<file path="config.mk">
export PLATFORM = ihp-sg13g2
export DESIGN_NAME = ripple_adder_sequencer
export DESIGN_NICKNAME = d
export VERILOG_FILES = /design/src/rtl/alu_pkg.sv /design/src/rtl/adder_bit_cell.sv /design/src/rtl/ripple_adder_sequencer.sv
export SDC_FILE = /design/constraint.sdc
export NUM_CORES = 1
export LEC_CHECK = 0
export ABC_CLOCK_PERIOD_IN_PS = 2700
export BUFFER_PORTS_ARGS = -buffer_cell sg13g2_buf_2
export CORE_UTILIZATION = 50
export CTS_BUF_LIST = sg13g2_buf_4
export DETAILED_ROUTE_END_ITERATION = 6
export PLACE_DENSITY = 0.72
export SETUP_SLACK_MARGIN = 0.4
export SKIP_CTS_REPAIR_TIMING = 1
export SLEW_MARGIN = 40
export SYNTH_ARGS = -nofsm -noshare
export SYNTH_HDL_FRONTEND = slang
export SYNTH_SLANG_ARGS = --single-unit
</file>
<file path="constraint.sdc">
create_clock -name clk -period 2.7 [get_ports clk]
set_input_delay 0.54 -clock clk [delete_from_list [all_inputs] [get_ports clk]]
set_output_delay 0.54 -clock clk [all_outputs]
set_load 0.01 [all_outputs]
</file>
<file path="src/rtl/alu_pkg.sv">
// Shared types, defaults and the full-adder helper for the relay ALU adder stage.
package alu_pkg;

    localparam int unsigned DEF_WIDTH         = 8;
    localparam int unsigned DEF_SETTLE_CYCLES = 2;

    typedef enum logic [1:0] {
        IDLE   = 2'd0,
        RIPPLE = 2'd1,
        SETTLE = 2'd2,
        DONE   = 2'd3
    } state_e;

    typedef struct packed {
        logic carry;
        logic zero;
        logic sign;
    } alu_flags_t;

    // Returns {carry, sum} of a single-bit full add.
    function automatic logic [1:0] full_add(input logic b, input logic c, input logic ci);
        return {(b & c) | (b & ci) | (c & ci), b ^ c ^ ci};
    endfunction

endpackage

</file>
<file path="src/rtl/adder_bit_cell.sv">
// Single-bit relay adder cell; provides both carry contacts like the relay original.
module adder_bit_cell
    import alu_pkg::*;
(
    input  logic b_bit,
    input  logic c_bit,
    input  logic carry_in,
    output logic sum_bit,
    output logic carry_out,
    output logic carry_out_n
);

    logic [1:0] fa;

    assign fa          = full_add(b_bit, c_bit, carry_in);
    assign sum_bit     = fa[0];
    assign carry_out   = fa[1];
    assign carry_out_n = ~fa[1];

endmodule

</file>
<file path="src/rtl/ripple_adder_sequencer.sv">
// Clocked ripple adder: one bit position per settle interval, result and flags
// published only on entry to DONE.
module ripple_adder_sequencer
    import alu_pkg::*;
#(
    parameter int unsigned WIDTH         = DEF_WIDTH,
    parameter int unsigned SETTLE_CYCLES = DEF_SETTLE_CYCLES
) (
    input  logic             clk,
    input  logic             reset,
    input  logic             start,
    input  logic             inc,
    input  logic [WIDTH-1:0] b_reg,
    input  logic [WIDTH-1:0] c_reg,
    output logic             busy,
    output logic             done,
    output logic [WIDTH-1:0] sum,
    output logic             carry_out,
    output logic             zero,
    output logic             sign
);

    localparam int unsigned IDX_W = (WIDTH > 1) ? $clog2(WIDTH) : 1;
    localparam int unsigned CNT_W = $clog2(SETTLE_CYCLES) + 1;
    localparam logic [IDX_W-1:0] LAST_IDX = IDX_W'(WIDTH - 1);

    state_e           state_q, state_d;
    logic [IDX_W-1:0] idx_q, idx_d;
    logic [CNT_W-1:0] cnt_q, cnt_d;
    logic [WIDTH-1:0] b_q, b_d;
    logic [WIDTH-1:0] c_q, c_d;
    logic             cy_q, cy_d;
    logic [WIDTH-1:0] acc_q, acc_d;
    logic [WIDTH-1:0] sum_q, sum_d;
    alu_flags_t       flags_q, flags_d;
    logic             busy_q, busy_d;
    logic             done_q, done_d;

    logic             cell_s, cell_co, cell_co_n;
    logic [1:0]       cell_co_pair;
    logic             advance;

    adder_bit_cell u_cell (
        .b_bit       (b_q[idx_q]),
        .c_bit       (c_q[idx_q]),
        .carry_in    (cy_q),
        .sum_bit     (cell_s),
        .carry_out   (cell_co),
        .carry_out_n (cell_co_n)
    );

    // Carry is taken only when the make/break contact pair agrees.
    assign cell_co_pair = {cell_co, cell_co_n};

    // State and datapath registers
    always_ff @(posedge clk) begin
        if (reset) begin
            state_q <= IDLE;
            idx_q   <= '0;
            cnt_q   <= '0;
            b_q     <= '0;
            c_q     <= '0;
            cy_q    <= 1'b0;
            acc_q   <= '0;
            sum_q   <= '0;
            flags_q <= '{carry: 1'b0, zero: 1'b1, sign: 1'b0};
            busy_q  <= 1'b0;
            done_q  <= 1'b0;
        end else begin
            state_q <= state_d;
            idx_q   <= idx_d;
            cnt_q   <= cnt_d;
            b_q     <= b_d;
            c_q     <= c_d;
            cy_q    <= cy_d;
            acc_q   <= acc_d;
            sum_q   <= sum_d;
            flags_q <= flags_d;
            busy_q  <= busy_d;
            done_q  <= done_d;
        end
    end

    // Next state and ripple datapath
    always_comb begin
        state_d = state_q;
        idx_d   = idx_q;
        cnt_d   = cnt_q;
        b_d     = b_q;
        c_d     = c_q;
        cy_d    = cy_q;
        acc_d   = acc_q;
        advance = 1'b0;

        case (state_q)
            IDLE, DONE: begin
                if (start) begin
                    b_d     = b_reg;
                    c_d     = inc ? '0 : c_reg;
                    cy_d    = inc;
                    acc_d   = '0;
                    idx_d   = '0;
                    state_d = RIPPLE;
                end
            end
            RIPPLE: begin
                acc_d[idx_q] = cell_s;
                cy_d         = (cell_co_pair == 2'b10);
                if (SETTLE_CYCLES == 1) begin
                    advance = 1'b1;
                end else begin
                    cnt_d   = CNT_W'(SETTLE_CYCLES - 1);
                    state_d = SETTLE;
                end
            end
            SETTLE: begin
                if (cnt_q <= CNT_W'(1)) begin
                    advance = 1'b1;
                end else begin
                    cnt_d = cnt_q - CNT_W'(1);
                end
            end
            default: state_d = IDLE;
        endcase

        if (advance) begin
            if (idx_q == LAST_IDX) begin
                state_d = DONE;
            end else begin
                idx_d   = idx_q + IDX_W'(1);
                state_d = RIPPLE;
            end
        end
    end

    // Registered outputs; result and flags load only on entry to DONE
    always_comb begin
        busy_d  = (state_d == RIPPLE) || (state_d == SETTLE);
        done_d  = (state_d == DONE) && (state_q != DONE);
        sum_d   = sum_q;
        flags_d = flags_q;
        if (done_d) begin
            sum_d         = acc_d;
            flags_d.carry = cy_d;
            flags_d.zero  = (acc_d == '0);
            flags_d.sign  = acc_d[WIDTH-1];
        end
    end

    assign busy      = busy_q;
    assign done      = done_q;
    assign sum       = sum_q;
    assign carry_out = flags_q.carry;
    assign zero      = flags_q.zero;
    assign sign      = flags_q.sign;

endmodule

</file>
==> metrics, run 1 <==
Worst Max-Slew Pin Slew 0.454 ns; share of cells above drive strength 1 0.128; relative slew slack 0.819; post-synth top area share 0.475; Site Rows 24; Clk pin slew, worst setup/hold paths 0.04 ns; root buffer cell buf_4; crit-path max cell delay 0.27 ns; max-fanout violation count 0; DR vias 2171; CP Launch Type register; number of DRC markers in iteration 0 115; number of synthesis warnings 1; post-layout util 0.607; vias in the first global route 2256; Gate Count Post-Synth 292; Fill cells 471; busiest layer in global routing Metal2; Nets 400; GR Layer Usage Metal4 0; setup TNS 0 ns; WL Metal4 171 um; clk_skew 0.00616 ns; I/O pins 33; Synth Flop Type dfrbpq_1; RSZ-0062 raised after global routing false; crit path capture type register; Overall Power 1.28 mW; clk sink count 44; Die Area 17000 um2; CTS Buf Count 9; status finished clean; Netlist cell types 36; GR Util All Layers 0.0673; Req. time, crit path 2.80 ns; die width 130 um; Metal3 usage 0.104; WL per Instance 20.7 um; Max Freq 0.620 GHz; syn avg cell area 15.5 um2; DP HPWL 6.21 mm; number of max-cap violations 0; Peak VDD IR 2.07 mV; mapped cell area 4530 um2; Hold Violations, Final 0; n_taps 0; antenna violations before repair 0; CTS tree done; htree depth 3; Routed Metal2 length 4.33 mm; CP Max Fanout 7; first-pass GRT wire length 13.3 mm; setup violators final 0; Final Cycle Share 0.597; WL Metal3 3.40 mm; Metal2 Use GR 0.173; initial cell density of the core 0.529; Area Overhead vs Synth 14.9%; Vert. Die Dim 130 um; PD cells 246 nW/um2; core area 8580 um2; minimum clock period 1.61 ns; worst-skew pair later-pin latency 0.23 ns; Port Buf Inserts 32; GRT overflow 0; WP data arrival 1.71 ns; CP Class reg2reg; WL final 7.92 mm; DRC 0; GP Congestion 0.468; cell chain of the critical path buf_1, nor2b_1, a221oi_1, nor2_1, nor4_2, nor3_2, o21ai_1; antenna cell count 0; area leader, netlist dfrbpq_1; Leakage 230 nW; Detailed Routing Iterations Pass 1 4; Bufs on Longest Clock Path 2; sequential area share after synthesis 0.475; ANT nets after route 0; largest net degree at the start of global routing 9; Hold Path Class reg2reg; largest cells by area after synthesis dfrbpq_1 (48%), nand2_1 (7.0%), a21oi_1 (6.4%); Slew Viols, Final 0; Synth Register Bits 44; slowest CP cell dfrbpq_1; vias per cell 5.68
cells in the mapped netlist (all sizes together), types with 8 or more instances:
library cell / n
nor3: 8
a21oi: 32
buf: 17
a22oi: 8
nand2b: 14
nor2b: 8
nor2: 26
nand3: 8
o21ai: 27
nand2: 45
and2: 8
dfrbpq: 44
nand3b: 9
metal layers:
layer   up-vias  part of all wire
Metal2      949              0.55
Metal3       39              0.43
Metal4        5             0.022
Metal1     1178                 -
Metal5        -            0.0021
power breakdown:
part           total [mW]  internal, mW  switching [mW]
Clock               0.273         0.127           0.146
Combinational      0.0996        0.0363          0.0632
Sequential          0.909         0.901         0.00806
critical path: cells and delay by family, from the launching register on:
kind / cells / cell delay [ns]
AO/OA/AOI/OAI: 2 / 0.27
AND/OR/NAND/NOR: 4 / 0.77
flip-flops: 1 / 0.27
buffers and inverters: 1 / 0.17
cells in the final DEF, fill, tap and decap left out:
cell	n
dfrbpq_1	44
a221oi_1	4
or2_1	1
a21oi_1	32
and2_1	8
nor4_2	2
nand2_1	44
nor3_2	1
and4_2	1
nor4_1	2
nand4_1	2
o21ai_1	27
nand3_1	8
nand2b_2	1
buf_1	20
nand2b_1	13
buf_2	32
nor2b_1	7
inv_1	11
tiehi	44
mux2_1	4
nor3_1	7
nor2_1	26
or3_1	1
a21o_1	6
a22oi_1	8
nand3b_1	9
buf_4	9
nand2_2	1
and3_1	3
and4_1	2
mux2_2	1
nor2b_2	1
worst paths after layout:
path              startpoint  slack (ns)        to  cells after the start
hold reg to reg       c_q[7]        0.30    c_q[7]                      2
setup / recovery    idx_q[1]        1.09  acc_q[7]                      7
hold / removal        c_q[7]        0.30    c_q[7]                      2
setup reg to reg    idx_q[1]        1.09  acc_q[7]                      7
stage by stage:
| stage | setup slack (ns) | instance area (um2) | instances | hold slack, ns |
|---|---|---|---|---|
| after global placement | 1.12 | 5060 | 369 | 0.287 |
| after global routing | 0.904 | 5210 | 382 | 0.319 |
| after CTS | 1.09 | 5210 | 382 | 0.303 |
| final | 1.09 | 5210 | 382 | 0.298 |
| after floorplan | 1.41 | 4850 | 335 | 0.273 |
| after detailed placement | 1.10 | 5060 | 369 | 0.292 |
state kept, by name, summed over array words and instances (netlist names):
signal	flops
done	1
b_q	8
cnt_q	2
cy_q	1
carry_out	1
sum	8
c_q	8
idx_q	3
state_q	2
busy	1
acc_q	8
zero	1
kinds of logic (layout without fill, tap and decap cells):
kind of cell / count (synthesis) / after routing / synth area share
compound gates: 77 / 77 / 0.167
simple gates: 140 / 140 / 0.278
buf+inv: 25 / 72 / 0.0580
flops: 44 / 44 / 0.475
mux: 5 / 5 / 0.0204
other cells: 1 / 44 / 0.00160
layout make-up:
type / count / area, um2 / area share
flip-flops and latches: 44 / 2160 / 0.414
clock buffers: 9 / 131 / 0.0251
tie cells: 44 / 319 / 0.0613
multi-input cells: 222 / 2110 / 0.405
clock inverters: 4 / 21.8 / 0.00418
repair buffers: 52 / 435 / 0.0836
inverters: 7 / 38.1 / 0.00731
Power figures use the tool's default switching activity.
==> inputs of run 2 (changes only) <==
Settings changed: ABC_CLOCK_PERIOD_IN_PS 2700 to 1510.
Clock period 2.7 ns to 1.51 ns, I/O delays scaled along.
==> run 2 against run 1 <==
Worst setup slack got worse by 0.92 ns. Flip-flop and latch count did not move. Register-to-register slack lost 0.92 ns. Critical path depth grew 1. Global-route usage increased by 0.13 points. Utilization increased by 4.5 points. Die area stayed put. Wire length increased by 9.7%. Non-clock buffer count is 31 higher. Power increased by 82%. Largest cell class unchanged.
==> metrics, run 2 (synthesized netlist as in run 1, its figures left out) <==
CTS tree done; Nets 431; minimum clock period 1.34 ns; most common cell after layout, fill and taps aside buf_2; CTS Buf Count 9; WL per Instance 20.9 um; status finished clean; initial cell density of the core 0.529; Clk pin slew, worst setup/hold paths 0.05 ns; most frequent cells in the layout buf_2 (45), tiehi (44), nand2_1 (43), dfrbpq_1 (40), buf_1 (32); Overall Power 2.33 mW; Hold Path Class in2reg; first-pass GRT wire length 13.5 mm; RSZ-0062 raised after global routing true; GR Util All Layers 0.0686; final cell count without fillers 416; WL final 8.69 mm; GP Congestion 0.478; number of DRC markers in iteration 0 183; Final WS setup 0.173 ns; family with the most delay on the worst path simple AND/OR/NAND/NOR gates; Req. time, crit path 1.61 ns; n_taps 0; Final Cycle Share 0.886; antenna violations before repair 0; CP Class reg2reg; I/O pins 33; worst-skew pair later-pin latency 0.23 ns; Site Rows 24; Vert. Die Dim 130 um; pre-CTS setup slack 0.116 ns; die width 130 um; Worst Max-Slew Pin Slew 0.226 ns; CP Launch Type register; post-layout instance area 5590 um2; Hold Violations, Final 0; DP Cell Count 382; slowest CP cell dfrbpq_2; Leakage 213 nW; antenna cell count 0; core area 8580 um2; crit path capture type register; Detailed Routing Iterations Pass 1 4; clk_skew 0.00676 ns; DP HPWL 6.57 mm; relative slew slack 0.910; Area Overhead vs Synth 23.4%; PD cells 417 nW/um2; vias per cell 5.65; largest net degree at the start of global routing 9; setup TNS 0 ns; CP Max Fanout 7; Peak VDD IR 3.30 mV; root buffer cell buf_4; Bufs on Longest Clock Path 2; number of max-cap violations 0; DR vias 2350; Slew Viols, Final 0; DRC 0; share of cells above drive strength 1 0.202; ANT nets after route 0; crit-path max cell delay 0.23 ns; Placement Cell Area 5180 um2; Max Freq 0.748 GHz; post-layout util 0.652; WP data arrival 1.44 ns; cell chain of the critical path buf_1, nor2b_1, a22oi_1, nand2_2, nor4_2, nor3_2, buf_8, o21ai_1; vias in the first global route 2309; Port Buf Inserts 32; Die Area 17000 um2; setup violators final 0; htree depth 3; GRT overflow 0; max-fanout violation count 0; hold_ws 0.240 ns; WP buf/inv 2; clk sink count 44
==> run 2: cell count changes in the layout (fill, tap and decap cells not counted), moves of 3 or more <==
| cell | previous run | this run |
|---|---|---|
| buf_2 | 32 | 45 |
| buf_1 | 20 | 32 |
| buf_4 | 9 | 12 |
| buf_8 | 0 | 3 |
| dfrbpq_1 | 44 | 40 |
| dfrbpq_2 | 0 | 4 |
==> run 2: power breakdown <==
part,internal [mW],switching [mW],total (mW)
Combinational,0.0835,0.121,0.204
Clock,0.233,0.265,0.498
Sequential,1.61,0.0168,1.63
==> run 2: final timing paths <==
kind                               start  endpoint  slack (ns)  cells past startpoint
worst min register to register    c_q[3]    c_q[3]        0.30                      2
worst max-delay path            idx_q[0]  acc_q[7]        0.17                      8
worst max register to register  idx_q[0]  acc_q[7]        0.17                      8
worst min-delay path            b_reg[5]    b_q[5]        0.24                      3
==> run 2: layer usage <==
layer	GRT usage	wire length [um]	vias to the layer above
Metal1	-	-	1247
Metal4	0.00137	368	0
Metal2	0.169	4560	1036
Metal5	0	0	-
Metal3	0.111	3770	67
==> run 2: area by class of cell <==
class | count | area, um2
fillers | 436 | 2980
multi-input cells | 222 | 2150
inverters | 7 | 39.9
repair buffers | 83 | 755
clock inverters | 7 | 38.1
flip-flops and latches | 44 | 2160
tie cells | 44 | 319
clock buffers | 9 | 131
==> run 2: worst reg2reg max path, stage delays in order, from the launching register on <==
cell	delay (ns)
dfrbpq_2	0.23
buf_1	0.12
nor2b_1	0.07
a22oi_1	0.20
nand2_2	0.16
nor4_2	0.19
nor3_2	0.07
buf_8	0.09
o21ai_1	0.09
==> inputs of run 3 (changes only) <==
Settings changed: PLACE_DENSITY 0.72 to not set, PLACE_DENSITY_LB_ADDON set to 0.15.
==> run 3 against run 2 <==
Critical path type unchanged. Worst setup slack better by 0.014 ns. Sequential power about the same. Cell area is 1.4% higher. Die area unchanged. Utilization grew 0.91 points. Cell count grew 2.6%. Via count increased by 2.1%.
==> metrics, run 3 (synthesized netlist as in run 1, its figures left out) <==
Nets 442; Hold Startpoint reset; GR Util All Layers 0.0702; reg2reg setup slack 0.19 ns; minimum clock period 1.32 ns; Clk pin slew, worst setup/hold paths 0.05 ns; WP data arrival 1.43 ns; WL per Instance 21.0 um; Port Buf Inserts 32; I/O pins 33; worst-skew pair later-pin latency 0.23 ns; FF-to-FF End sum[2]; RSZ-0062 raised after global routing true; crit path capture type register; max-fanout violation count 0; clk_skew 0.00719 ns; Worst Hold Endpoint cnt_q[0]; largest net degree at the start of global routing 9; Final Cycle Share 0.876; vias in the first global route 2267; busiest layer in global routing Metal2; initial cell density of the core 0.529; Fill cells 454; vias per cell 5.62; hold_ws 0.232 ns; Hold Path Class in2reg; Site Rows 24; Detailed Routing Iterations Pass 1 4; GP Congestion 0.520; first-pass GRT wire length 13.7 mm; Vert. Die Dim 130 um; core area 8580 um2; root buffer cell buf_4; Metal2 Use GR 0.187; CP Launch Type register; number of max-cap violations 0; CTS tree done; setup TNS 0 ns; Hold Path Stages 2; Worst Max-Slew Pin Slew 0.242 ns; R2R cell count 7; Area Overhead vs Synth 25.1%; DRC 0; Overall Power 2.35 mW; CP Max Fanout 6; number of DRC markers in iteration 0 133; PD cells 415 nW/um2; clk sink count 44; Slew Viols, Final 0; DP HPWL 6.54 mm; final cell count without fillers 427; Peak VDD IR 5.60 mV; ANT nets after route 0; Max Freq 0.756 GHz; Hold Violations, Final 0; WL final 8.95 mm; GRT overflow 0; Worst R2R Start idx_q[2]; CP Class reg2reg; Bufs on Longest Clock Path 2; htree depth 3; Req. time, crit path 1.62 ns; DR vias 2400; relative slew slack 0.903; antenna cell count 0; CTS Buf Count 9; status finished clean; GR Layer Usage Metal4 0; setup violators final 0; die width 130 um; Leakage 206 nW; antenna violations before repair 0; Die Area 17000 um2; post-layout util 0.661; DP Cell Count 378; Metal3 usage 0.105; most frequent cells in the layout buf_1 (46), tiehi (44), buf_2 (43), nand2_1 (42), dfrbpq_1 (41); most common cell after layout, fill and taps aside buf_1; n_taps 0; share of cells above drive strength 1 0.194
[run 3: where the power goes]
part	total (mW)	switching [mW]	internal, mW
logic	0.216	0.125	0.0911
clock network	0.511	0.278	0.233
registers	1.63	0.0164	1.61
[run 3: area by class of cell]
cell class                 instances  area, um2  share of cell area
tie                               44        319              0.0563
inverter                           7       38.1             0.00672
multi-input combinational        222       2170               0.383
sequential                        44       2160               0.381
timing repair buffer              94        815               0.144
clock inverter                     7       38.1             0.00672
clock buffer                       9        131              0.0230
[run 3: worst max-delay path, cell delays in order, from the launching register on]
cell and delay, ns:
dfrbpq_2 0.23, mux2_2 0.19, a22oi_1 0.21, buf_1 0.13
a21o_1 0.10, a22oi_1 0.07, nor4_2 0.17, a21oi_1 0.10
[run 3: per-stage QoR]
step	setup slack (ns)	area, um2
floorplan	0.297	4870
global placement	0.109	5150
detailed placement	0.0746	5150
CTS	0.0579	5310
global route	0.106	5670
finish	0.187	5670
[run 3: worst max-delay path by stage]
stage,start,end,depth (start not counted)
2_1_floorplan,idx_q[2],acc_q[0],7
3_3_place_gp,idx_q[1],sum[2],8
3_5_place_dp,idx_q[1],acc_q[7],7
4_1_cts,idx_q[1],acc_q[7],7
5_1_grt,idx_q[1],cy_q,8
6_report,idx_q[2],sum[2],7
[run 3: routing by layer]
layer   up-vias  wire, um
Metal5        -         0
Metal4        0       231
Metal3       53      3750
Metal2     1075      4970
Metal1     1272         -
